[config.mk]
export PLATFORM = asap7
export DESIGN_NAME = pipe_ctrl
export DESIGN_NICKNAME = d
export VERILOG_FILES = /design/src/rtl/pipe_ctrl.sv
export SDC_FILE = /design/constraint.sdc
export NUM_CORES = 1
export LEC_CHECK = 0
export ABC_AREA = 1
export BUFFER_PORTS_ARGS = -buffer_cell BUFx4_ASAP7_75t_R
export CORE_MARGIN = 1.2
export CORE_UTILIZATION = 35
export CORNER = WC
export DETAILED_ROUTE_END_ITERATION = 12
export SYNTH_ARGS = -nofsm -noshare
export SYNTH_HDL_FRONTEND = slang
export SYNTH_SLANG_ARGS = --single-unit
[constraint.sdc]
# times in ps, capacitances in fF
create_clock -name clk -period 718 [get_ports clk]
set_clock_uncertainty 15 [all_clocks]
set_input_delay 107.7 -clock clk [delete_from_list [all_inputs] [get_ports clk]]
set_output_delay 107.7 -clock clk [all_outputs]
set_load 1 [all_outputs]
[src/rtl/pipe_ctrl.sv]
// Pipeline stall/flush sequencer: RUN/DRAIN/HALTED FSM plus saturating stall counter.
// Latency: stage enables are combinational from state+inputs; halted/drain_err/stall_cnt registered. Backpressure: dmem_stall freezes every stage.
module pipe_ctrl #(
    parameter int DRAIN_MAX = 8,
    parameter int CNT_W     = 16
) (
    input  logic             clk,
    input  logic             rst,
    input  logic [2:0]       id_rs,
    input  logic             id_rs_vld,
    input  logic [2:0]       id_rt,
    input  logic             id_rt_vld,
    input  logic             id_halt,
    input  logic             ex_memread,
    input  logic [2:0]       ex_rd,
    input  logic             ex_br_taken,
    input  logic             imem_stall,
    input  logic             dmem_stall,
    input  logic             wb_halt,
    output logic             pc_we,
    output logic             ifid_we,
    output logic             ifid_flush,
    output logic             idex_we,
    output logic             idex_bubble,
    output logic             exmem_we,
    output logic             memwb_bubble,
    output logic             halted,
    output logic             drain_err,
    output logic [CNT_W-1:0] stall_cnt
);

    localparam int CTR_W = $clog2(DRAIN_MAX + 1);

    typedef enum logic [1:0] {
        RUN    = 2'd0,
        DRAIN  = 2'd1,
        HALTED = 2'd2
    } state_t;

    state_t           state;
    logic [CTR_W-1:0] drain_ctr;
    logic             load_use;
    logic             fetch_stall;
    logic             stall_evt;

    assign load_use = ex_memread &
                      ((id_rs_vld & (id_rs == ex_rd)) | (id_rt_vld & (id_rt == ex_rd)));

    always_comb begin
        pc_we        = 1'b1;
        ifid_we      = 1'b1;
        ifid_flush   = 1'b0;
        idex_we      = 1'b1;
        idex_bubble  = 1'b0;
        exmem_we     = 1'b1;
        memwb_bubble = 1'b0;
        fetch_stall  = 1'b0;
        if (rst || state == HALTED) begin
            pc_we        = 1'b0;
            ifid_we      = 1'b0;
            ifid_flush   = 1'b1;
            idex_we      = 1'b0;
            idex_bubble  = 1'b1;
            exmem_we     = 1'b0;
            memwb_bubble = 1'b1;
        end else begin
            if (dmem_stall) begin
                pc_we        = 1'b0;
                ifid_we      = 1'b0;
                idex_we      = 1'b0;
                exmem_we     = 1'b0;
                memwb_bubble = 1'b1;
            end else if (ex_br_taken) begin
                ifid_flush  = 1'b1;
                idex_bubble = 1'b1;
            end else if (load_use) begin
                pc_we       = 1'b0;
                ifid_we     = 1'b0;
                idex_bubble = 1'b1;
            end else if (imem_stall) begin
                pc_we       = 1'b0;
                ifid_flush  = 1'b1;
                fetch_stall = 1'b1;
            end
            // No new instructions enter while the HALT drains out.
            if (state == DRAIN) begin
                pc_we      = 1'b0;
                ifid_flush = 1'b1;
            end
        end
    end

    // A fetch miss is a stall cycle too, even though IF_ID loads a NOP rather than holding.
    assign stall_evt = ~ifid_we | fetch_stall;

    always_ff @(posedge clk) begin
        if (rst) begin
            state     <= RUN;
            drain_ctr <= '0;
            halted    <= 1'b0;
            drain_err <= 1'b0;
            stall_cnt <= '0;
        end else begin
            if (state != HALTED && stall_evt && stall_cnt != {CNT_W{1'b1}})
                stall_cnt <= stall_cnt + CNT_W'(1);
            case (state)
                RUN: begin
                    if (id_halt && !dmem_stall && !ex_br_taken && !load_use) begin
                        state     <= DRAIN;
                        drain_ctr <= '0;
                    end
                end
                DRAIN: begin
                    if (!dmem_stall) begin
                        if (wb_halt) begin
                            state  <= HALTED;
                            halted <= 1'b1;
                        end else if (drain_ctr == CTR_W'(DRAIN_MAX - 1)) begin
                            state     <= HALTED;
                            halted    <= 1'b1;
                            drain_err <= 1'b1;
                        end else begin
                            drain_ctr <= drain_ctr + CTR_W'(1);
                        end
                    end
                end
                default: begin
                    state <= HALTED;
                end
            endcase
        end
    end

endmodule
==> results of run 1 <==
[report_power, final]
part | switching [mW] | internal (mW) | total, mW
registers | 0.00169 | 0.0332 | 0.0349
clock network | 0.00991 | 0.00390 | 0.0138
logic | 0.0183 | 0.0115 | 0.0303
[layout by cell type (no fill, tap or decap), types with 6 or more instances in the layout]
master and instances:
AOI21x1_ASAP7_75t_R 26, OAI21x1_ASAP7_75t_R 19, DFFHQNx1_ASAP7_75t_R 24, AND2x2_ASAP7_75t_R 8
INVx1_ASAP7_75t_R 45, XOR2x2_ASAP7_75t_R 11, AND3x1_ASAP7_75t_R 12, INVx2_ASAP7_75t_R 6
NOR2x1_ASAP7_75t_R 24, BUFx4_ASAP7_75t_R 43, NAND2x1_ASAP7_75t_R 29
[sequential cells by signal, summed over array words and instances, names as in the netlist]
signal     count
stall_cnt     16
drain_ctr      4
state          2
drain_err      1
halted         1
[path summary, 6_finish.rpt]
| path | end | cells after the start | slack, ps | start |
|---|---|---|---|---|
| min | stall_cnt[10] | 2 | 57 | rst |
| max | stall_cnt[14] | 8 | 173 | stall_cnt[0] |
| max reg2reg | stall_cnt[14] | 8 | 173 | stall_cnt[0] |
| min reg2reg | drain_err | 1 | 63 | drain_err |
[through the flow]
| step | setup slack (ps) | power [mW] | hold slack, ps |
|---|---|---|---|
| global placement | 181.8 | 0.06685 | 63.93 |
| detailed placement | 181.6 | 0.06682 | 63.91 |
| CTS | 167.3 | 0.08007 | 55.74 |
| global route | 144.7 | 0.08237 | 56.11 |
| finish | 172.8 | 0.07902 | 57.34 |
| floorplan | 257.2 | 0.06066 | 61.33 |
[layout make-up]
class | count | area (sq um)
Clock buffer | 3 | 0.2187
Inverter | 54 | 2.552
Clock inverter | 1 | 0.07290
Timing Repair Buffer | 43 | 4.389
Sequential cell | 24 | 6.998
Multi-Input combinational cell | 155 | 17.19
Fill cell | 434 | 42.30
Tap cell | 64 | 1.866
[worst max-delay path: stages, from the launching register on]
cell	delay, ps
DFFHQNx1_ASAP7_75t_R	118
NOR2x2_ASAP7_75t_R	45
NAND3x2_ASAP7_75t_R	41
NOR2x2_ASAP7_75t_R	42
NAND3x2_ASAP7_75t_R	36
OAI21x1_ASAP7_75t_R	27
AOI21x1_ASAP7_75t_R	126
AOI21x1_ASAP7_75t_R	42
NOR2x1_ASAP7_75t_R	23
[logic make-up after synthesis]
group / after synthesis
flops: 24
compound gates: 52
simple gates: 89
xor+xnor: 14
buf+inv: 60
[metal layers]
layer | global-route usage | share of wire | up-vias | routed length, um
M6 | 0 | 0 | 0 | 0
M4 | 0.02248 | 0.077 | 22 | 37
M5 | 0.01497 | 0.042 | 0 | 20
M2 | 0.1146 | 0.42 | 968 | 199
M3 | 0.09951 | 0.46 | 71 | 222
M1 | - | - | 815 | -
M7 | 0 | 0 | - | 0
==> flow_summary.json, run 1 <==
{
  "status": "finished clean",
  "power.leakage_nw": 429.7,
  "antennaDiodeCount": 0,
  "instances_no_fill": 344,
  "clkLatencyLatePin_ps": 77,
  "post_synth_and_or_nand_nor_area_fraction": 0.3280,
  "global_route.usage.total": 0.05156,
  "postCtsHoldBufs": 0,
  "dr.first_iter.drc_count": 29,
  "synth_top_cell_by_area": "DFFHQNx1_ASAP7_75t_R",
  "post-synth-top-count-cell": "INVx1_ASAP7_75t_R",
  "cap_viol_max_count": 0,
  "floorplan.rows": 32,
  "synth-seq-cells": 24,
  "crit_path_start_kind": "register",
  "tritoncts.num_buffers": 3,
  "die_w_um": 11.24,
  "main_combinational_cell_family_by_area_after_synthesis": "simple AND/OR/NAND/NOR gates",
  "finalInstanceArea_sq_um": 33.29,
  "finalSetupViolations": 0,
  "crit_type": "reg -> reg",
  "dieArea_sq_um": 126.3,
  "placed_wire_length_estimate_after_detailed_placement_um": 399,
  "design.final.nets": 300,
  "grt_remaining_overflow": 0,
  "share_of_the_yosys_chip_area_belonging_to_registers": 0.2560,
  "async_reset_ff_frac": 0,
  "detail-route-antenna-nets": 0,
  "final_critical_path_share_of_the_clock_period": 0.7593,
  "holdCritPathClass": "in -> reg",
  "tightestPinTransition_ps": 261.7,
  "hold_violation_count_in_the_final_report": 0,
  "syn_inst": 239,
  "postSynthNetCount": 258,
  "clock_tree_buffer_depth": 2,
  "avgViaCountPerCell": 5.453,
  "design.portCount": 44,
  "required_ps": 755,
  "clock_sinks": 24,
  "grt_pass1_vias": 1903,
  "drc": 0,
  "grt_max_degree": 18,
  "synthDistinctLibCells": 27,
  "proportion_of_netlist_area_held_by_the_largest_area_contributor": 0.2560,
  "firstDrtPassIters": 2,
  "grt_pass1_wl_um": 858,
  "fin_tns_setup_ps": 0,
  "timing.max_slew.rel_slack": 0.1822,
  "timing.critical_path.to_type": "register",
  "flow.area_growth_from_synthesis_pct": 21.76,
  "place_area_sq_um": 32.99,
  "clock_tree_root_driver_cell": "BUFx2_ASAP7_75t_R",
  "grt_setup_unrepaired": "no",
  "period_needed_ps": 545.2,
  "total_of_warnings_raised_by_yosys": 1,
  "cts.repair_timing.setup_buffer_count": 0,
  "standard_cell_core_area_sq_um": 75.58,
  "power-per-cell-area_nw_per_um2": 2374,
  "yosys_most_used_dff": "DFFHQNx1_ASAP7_75t_R",
  "synthAdderAreaFrac": 0,
  "slew_violations": 0,
  "critical_path.max_fanout": 16,
  "achievable-frequency_ghz": 1.834,
  "netlist_top_cells_area": "DFFHQNx1_ASAP7_75t_R (26%), AOI21x1_ASAP7_75t_R (11%), NAND2x1_ASAP7_75t_R (9.3%), OAI21x1_ASAP7_75t_R (8.1%), NOR2x1_ASAP7_75t_R (7.7%)",
  "cts_htree_levels": 1,
  "drt_wirelength_um": 479,
  "synthXorXnorAreaFrac": 0.08213,
  "synth_common_cells": "INVx1_ASAP7_75t_R (45), NAND2x1_ASAP7_75t_R (29), AOI21x1_ASAP7_75t_R (26), DFFHQNx1_ASAP7_75t_R (24), NOR2x1_ASAP7_75t_R (24)",
  "mappedNetlistArea_sq_um": 27.34,
  "dp.cells": 340,
  "routabilityCongestion": 0.5091,
  "clk_pin_slew_ps": 71,
  "fp.dieH_um": 11.24,
  "floorplan.initialDensity": 0.3617,
  "critical_path_arrival_ps": 582,
  "fin_util": 0.4404,
  "drive_above_1_share": 0.3179,
  "numPortBuffers": 43,
  "routed_wire_length_per_instance_um": 1.392,
  "maximum_vdd_drop_uv": 793.9,
  "synthesis.area_per_instance_sq_um": 0.1144,
  "post_cts_resize_count": 0,
  "synth-compound-area-share": 0.2187,
  "tritoncts": "built",
  "detailroute.via_count": 1876
}
Power figures use the tool's default switching activity.
==> inputs of run 2 (changes only) <==
--- a/config.mk
+++ b/config.mk
@@ -5,7 +5,7 @@
 export SDC_FILE = /design/constraint.sdc
 export NUM_CORES = 1
 export LEC_CHECK = 0
-export ABC_AREA = 1
+export ABC_AREA = 0
 export BUFFER_PORTS_ARGS = -buffer_cell BUFx4_ASAP7_75t_R
 export CORE_MARGIN = 1.2
 export CORE_UTILIZATION = 35
==> constraint.sdc (replaced) <==
# times in ps, capacitances in fF
create_clock -name clk -period 530 [get_ports clk]
set_clock_uncertainty 15 [all_clocks]
set_input_delay 79.5 -clock clk [delete_from_list [all_inputs] [get_ports clk]]
set_output_delay 79.5 -clock clk [all_outputs]
set_load 1 [all_outputs]
==> flow_summary.json, run 2 <==
{
  "timing.max_slew.rel_slack": 0.6919,
  "global_route.usage.total": 0.04876,
  "mappedNetlistArea_sq_um": 21.32,
  "firstDrtPassIters": 3,
  "routed_wire_length_per_instance_um": 1.461,
  "tightestPinTransition_ps": 98.60,
  "clock_sinks": 24,
  "period_needed_ps": 502.3,
  "routabilityCongestion": 0.5731,
  "flow.area_growth_from_synthesis_pct": 28.32,
  "layout.filler_cells": 336,
  "holdCritPathClass": "in -> reg",
  "crit_path_start_kind": "register",
  "critical_r2r_launch": "stall_cnt[4]",
  "largest_register": "stall_cnt",
  "maximum_vdd_drop_uv": 723.3,
  "synthDistinctLibCells": 29,
  "routedLengthm2_um": 158,
  "seqCellArea_sq_um": 7.013,
  "clkLatencyLatePin_ps": 74,
  "clk_pin_slew_ps": 67,
  "largest_register_ff_count": 16,
  "min_from": "rst",
  "cts_htree_levels": 1,
  "power-per-cell-area_nw_per_um2": 2912,
  "worstReg2RegEnd": "stall_cnt[5]",
  "drive_above_1_share": 0.4866,
  "layout_common_cells": "BUFx4_ASAP7_75t_R (43), INVx1_ASAP7_75t_R (31), DFFHQNx1_ASAP7_75t_R (23)",
  "clock_tree_buffer_depth": 2,
  "timing.final.ws_setup_ps": 27.69,
  "fin_util": 0.4685,
  "placed_wire_length_estimate_after_detailed_placement_um": 338.4,
  "drt_wirelength_um": 409,
  "syn_inst": 177,
  "layout_commonest_cell": "BUFx4_ASAP7_75t_R",
  "dp_worst_setup_slack_ps": 35.19,
  "hold_end": "halted",
  "fp.dieH_um": 10.20,
  "antennaDiodeCount": 0,
  "slew_violations": 0,
  "route.m4.wl_um": 27,
  "detail-route-antenna-nets": 0,
  "synth_common_cells": "INVx1_ASAP7_75t_R (32), DFFHQNx1_ASAP7_75t_R (24), OA211x2_ASAP7_75t_R (12)",
  "multiInputGateArea_sq_um": 11.66,
  "post-synth-top-count-cell": "INVx1_ASAP7_75t_R",
  "hold_violation_count_in_the_final_report": 0,
  "achievable-frequency_ghz": 1.991,
  "crit_type": "reg -> out",
  "grt_setup_unrepaired": "no",
  "critical_path.max_fanout": 8,
  "finalSetupViolations": 0,
  "total_of_warnings_raised_by_yosys": 1,
  "floorplan.initialDensity": 0.3651,
  "proportion_of_netlist_area_held_by_the_largest_area_contributor": 0.3283,
  "totalPowerFinal_uw": 79.66,
  "wl_m3_um": 190,
  "design.final.nets": 244,
  "drc": 0,
  "startpoint": "state[0]",
  "dr.first_iter.drc_count": 27,
  "grt_max_degree": 19,
  "reg2reg_setup_slack_ps": 36,
  "die_w_um": 10.20,
  "design.portCount": 44,
  "grt_pass1_wl_um": 653,
  "status": "finished clean",
  "postSynthNetCount": 196,
  "avgViaCountPerCell": 5.868,
  "tritoncts": "built",
  "synthesis.area_per_instance_sq_um": 0.1204,
  "whs_path_depth": 2,
  "largest_registers": "stall_cnt (16), drain_ctr (4), state (2)",
  "tritoncts.num_buffers": 3,
  "power.leakage_nw": 401.9,
  "share_of_the_yosys_chip_area_belonging_to_registers": 0.3283,
  "grt_remaining_overflow": 0,
  "numPortBuffers": 43,
  "floorplan.rows": 28,
  "final_critical_path_share_of_the_clock_period": 0.9478,
  "synth_top_cell_by_area": "DFFHQNx1_ASAP7_75t_R",
  "standard_cell_core_area_sq_um": 58.38,
  "critical_path_arrival_ps": 408,
  "worst_r2r_path_depth": 7,
  "netlist_top_cells_area": "DFFHQNx1_ASAP7_75t_R (33%), XNOR2x2_ASAP7_75t_R (6.8%), INVx1_ASAP7_75t_R (6.6%), OA211x2_ASAP7_75t_R (6.6%), OA21x2_ASAP7_75t_R (4.3%)",
  "clock_tree_root_driver_cell": "BUFx2_ASAP7_75t_R",
  "required_ps": 436,
  "detailroute.via_count": 1643,
  "cap_viol_max_count": 0,
  "synth-seq-cells": 24,
  "grt_pass1_vias": 1567,
  "timing.critical_path.to_type": "primary output",
  "fin_tns_setup_ps": 0,
  "yosys_most_used_dff": "DFFHQNx1_ASAP7_75t_R",
  "async_reset_ff_frac": 0,
  "dieArea_sq_um": 104.1
}
## run 2: through the flow
stage | cells | area (sq um) | hold WS (ps)
floorplan | 177 | 21.32 | 61.28
global placement | 275 | 26.96 | 63.72
detailed placement | 275 | 26.96 | 64.28
CTS | 280 | 27.32 | 15.19
global route | 280 | 27.35 | 13.08
finish | 280 | 27.35 | 17.37
## run 2: layout make-up
cell class | count | share of cell area
flip-flops and latches | 24 | 0.2564
well taps | 56 | 0.05970
repair buffers | 56 | 0.1951
clock inverters | 1 | 0.002665
inverters | 32 | 0.05171
clock buffers | 3 | 0.007996
multi-input cells | 108 | 0.4264
## run 2: repair_timing
action | in CTS | in global routing
endpoints found under the hold margin | 0 | 0
setup buffers | 1 | 0
gates cloned | 0 | 0
endpoints found under the setup margin | 1 | 1
resized for setup | 0 | 2
hold buffers | 0 | 0
## run 2: per-layer routing
metal  up-vias  part of all wire  global-route usage
M1         693                 -                   -
M2         840              0.39              0.1031
M3          76              0.46             0.09138
M4          34             0.066             0.01234
M5           0             0.081             0.03267
M6           0                 0                   0
M7           -                 0                   0
## run 2: how the worst max path moves through the flow
| stage | slack, ps | end | cells past startpoint |
|---|---|---|---|
| floorplan | 2 | stall_cnt[5] | 8 |
| global placement | 34 | stall_cnt[7] | 8 |
| detailed placement | 35 | stall_cnt[7] | 8 |
| CTS | 3 | pc_we | 5 |
| global route | 6 | pc_we | 5 |
| finish | 28 | pc_we | 5 |
## run 2: kinds of logic after synthesis
kind of cell,Yosys count,share of synthesized area
simple gates,53,0.2394
compound gates,46,0.2401
buf+inv,45,0.1245
flops,24,0.3283
xor+xnor,9,0.06772
## run 2: power breakdown
group          total, mW  leakage, nW  switching (mW)  internal [mW]
clock network     0.0185         3.89          0.0132        0.00529
registers         0.0437         61.6        0.000620         0.0430
logic             0.0175          336         0.00715         0.0100
total             0.0797          402          0.0209         0.0583
## run 2: worst max-delay path, stage by stage, from the launching register on
cell and delay, ps:
DFFHQNx2_ASAP7_75t_R 133, AO211x2_ASAP7_75t_R 53, AO21x1_ASAP7_75t_R 41, BUFx2_ASAP7_75t_R 43
NOR3x1_ASAP7_75t_R 25, BUFx4_ASAP7_75t_R 39
==> inputs of run 3 (changes only) <==
--- a/config.mk
+++ b/config.mk
@@ -11,6 +11,7 @@
 export CORE_UTILIZATION = 35
 export CORNER = WC
 export DETAILED_ROUTE_END_ITERATION = 12
+export PLACE_DENSITY_LB_ADDON = 0.15
 export SYNTH_ARGS = -nofsm -noshare
 export SYNTH_HDL_FRONTEND = slang
 export SYNTH_SLANG_ARGS = --single-unit
==> flow_summary.json, run 3 (synthesized netlist as in run 2, its figures left out) <==
{
  "status": "finished clean",
  "firstDrtPassIters": 2,
  "timing.max_slew.rel_slack": 0.7025,
  "crit_type": "reg -> reg",
  "maximum_vdd_drop_uv": 701.7,
  "routedLengthm2_um": 175,
  "power-per-cell-area_nw_per_um2": 2866,
  "largest_register_ff_count": 16,
  "detail-route-antenna-nets": 0,
  "cts_htree_levels": 1,
  "place_area_sq_um": 26.89,
  "layout_commonest_cell": "BUFx4_ASAP7_75t_R",
  "tritoncts": "built",
  "clock_tree_root_driver_cell": "BUFx2_ASAP7_75t_R",
  "timing.final.ws_setup_ps": 30.22,
  "slew_violations": 0,
  "standard_cell_core_area_sq_um": 58.38,
  "wl_m3_um": 203,
  "hold_violation_count_in_the_final_report": 0,
  "routabilityCongestion": 0.5185,
  "worst_r2r_path_depth": 7,
  "floorplan.rows": 28,
  "avgViaCountPerCell": 6.004,
  "timing.critical_path.to_type": "register",
  "dr.first_iter.drc_count": 26,
  "largest_register": "stall_cnt",
  "global_route.usage.total": 0.05488,
  "routed_wire_length_per_instance_um": 1.599,
  "clkLatencyLatePin_ps": 72,
  "flow.area_growth_from_synthesis_pct": 27.22,
  "detailroute.via_count": 1663,
  "critical_r2r_launch": "stall_cnt[1]",
  "grt_pass1_vias": 1646,
  "reg2reg_setup_slack_ps": 30,
  "drt_wirelength_um": 443,
  "postCtsHoldBufs": 0,
  "route.m4.wl_um": 50,
  "grt_max_degree": 19,
  "floorplan.initialDensity": 0.3651,
  "fp.dieH_um": 10.20,
  "grt_pass1_wl_um": 734,
  "final_critical_path_share_of_the_clock_period": 0.9430,
  "dieArea_sq_um": 104.1,
  "worstReg2RegEnd": "stall_cnt[5]",
  "layout_common_cells": "BUFx4_ASAP7_75t_R (43), INVx1_ASAP7_75t_R (32), DFFHQNx1_ASAP7_75t_R (24)",
  "largest_registers": "stall_cnt (16), drain_ctr (4), state (2)",
  "design.portCount": 44,
  "holdCritPathClass": "in -> reg",
  "drive_above_1_share": 0.4751,
  "cpPeakStageDelay_ps": 104,
  "hold_end": "stall_cnt[15]",
  "achievable-frequency_ghz": 2.001,
  "tritoncts.num_buffers": 3,
  "dp.cells": 274,
  "whs_path_depth": 2,
  "critical_path_arrival_ps": 558,
  "numPortBuffers": 43,
  "finalInstanceArea_sq_um": 27.12,
  "cpMaxStageDelayCell": "DFFHQNx1_ASAP7_75t_R",
  "grt_remaining_overflow": 0,
  "dp_worst_setup_slack_ps": 36.11,
  "crit_path_cell_chain": "OR5x2, OR5x1, OA21x2, OAI21x1, BUFx2, OAI21x1, OA211x2",
  "placed_wire_length_estimate_after_detailed_placement_um": 366.6,
  "antennaDiodeCount": 0,
  "instances_no_fill": 277,
  "fin_tns_setup_ps": 0,
  "critical_path.max_fanout": 11,
  "critPathMostFrequentCell": "OAI21x1_ASAP7_75t_R",
  "clk_pin_slew_ps": 61,
  "drc": 0,
  "crit_path_start_kind": "register",
  "power.leakage_nw": 397.3,
  "required_ps": 589,
  "grt_setup_unrepaired": "no",
  "period_needed_ps": 499.8,
  "cap_viol_max_count": 0,
  "clock_tree_buffer_depth": 2,
  "totalPowerFinal_uw": 77.73,
  "clock_sinks": 24,
  "design.final.nets": 242,
  "tightestPinTransition_ps": 95.19,
  "die_w_um": 10.20,
  "min_from": "rst",
  "finalSetupViolations": 0
}
## run 3: changes by cell type in the layout (fill, tap and decap cells not counted), sizes merged
cell,previous run,this run
INV,33,32
BUF,59,57
## run 3: worst max-delay path by stage
| stage | from | end | depth (start not counted) | slack [ps] |
|---|---|---|---|---|
| after floorplan | stall_cnt[3] | stall_cnt[5] | 8 | 2 |
| after global routing | stall_cnt[1] | stall_cnt[4] | 7 | 15 |
| final | stall_cnt[1] | stall_cnt[5] | 7 | 30 |
| after global placement | ex_rd[1] | stall_cnt[7] | 8 | 37 |
| after detailed placement | stall_cnt[1] | stall_cnt[5] | 7 | 36 |
| after CTS | state[1] | pc_we | 5 | 17 |
## run 3: what timing repair did
item	4_1_cts	5_1_grt
setup buffers	0	0
gates resized for setup	0	1
setup endpoints to repair	0	1
## run 3: final cells by class
cell class                      count  area (sq um)
Timing Repair Buffer               54         5.190
Tap cell                           56         1.633
Inverter                           32         1.400
Clock buffer                        3        0.2187
Fill cell                         305         31.26
Sequential cell                    24         6.998
Multi-Input combinational cell    108         11.68
## run 3: where the power goes
group	switching [mW]	total, mW	internal, mW
Combinational	0.00727	0.0175	0.00988
Sequential	0.000606	0.0436	0.0429
Clock	0.0120	0.0166	0.00461
## run 3: worst max-delay path, delay by kind of cell, from the launching register on
kind,cells,cell delay [ps]
simple gates,2,166
buf+inv,1,62
flops,1,104
compound gates,4,154
## run 3: per-stage QoR
step,utilization,hold slack (ps)
2_1_floorplan,-,61.28
3_3_place_gp,0.4605,63.54
3_5_place_dp,0.4605,64.62
4_1_cts,0.4643,21.46
5_1_grt,0.4645,18.07
6_report,0.4645,22.53
## run 3: routing by layer
metal  share of wire  global-route usage  up-vias
M1                 -                   -      688
M2              0.40              0.1129      882
M3              0.46              0.1058       78
M4              0.11             0.03185       15
M5             0.029             0.01778        0
M6                 0                   0        0
M7                 0                   0        -
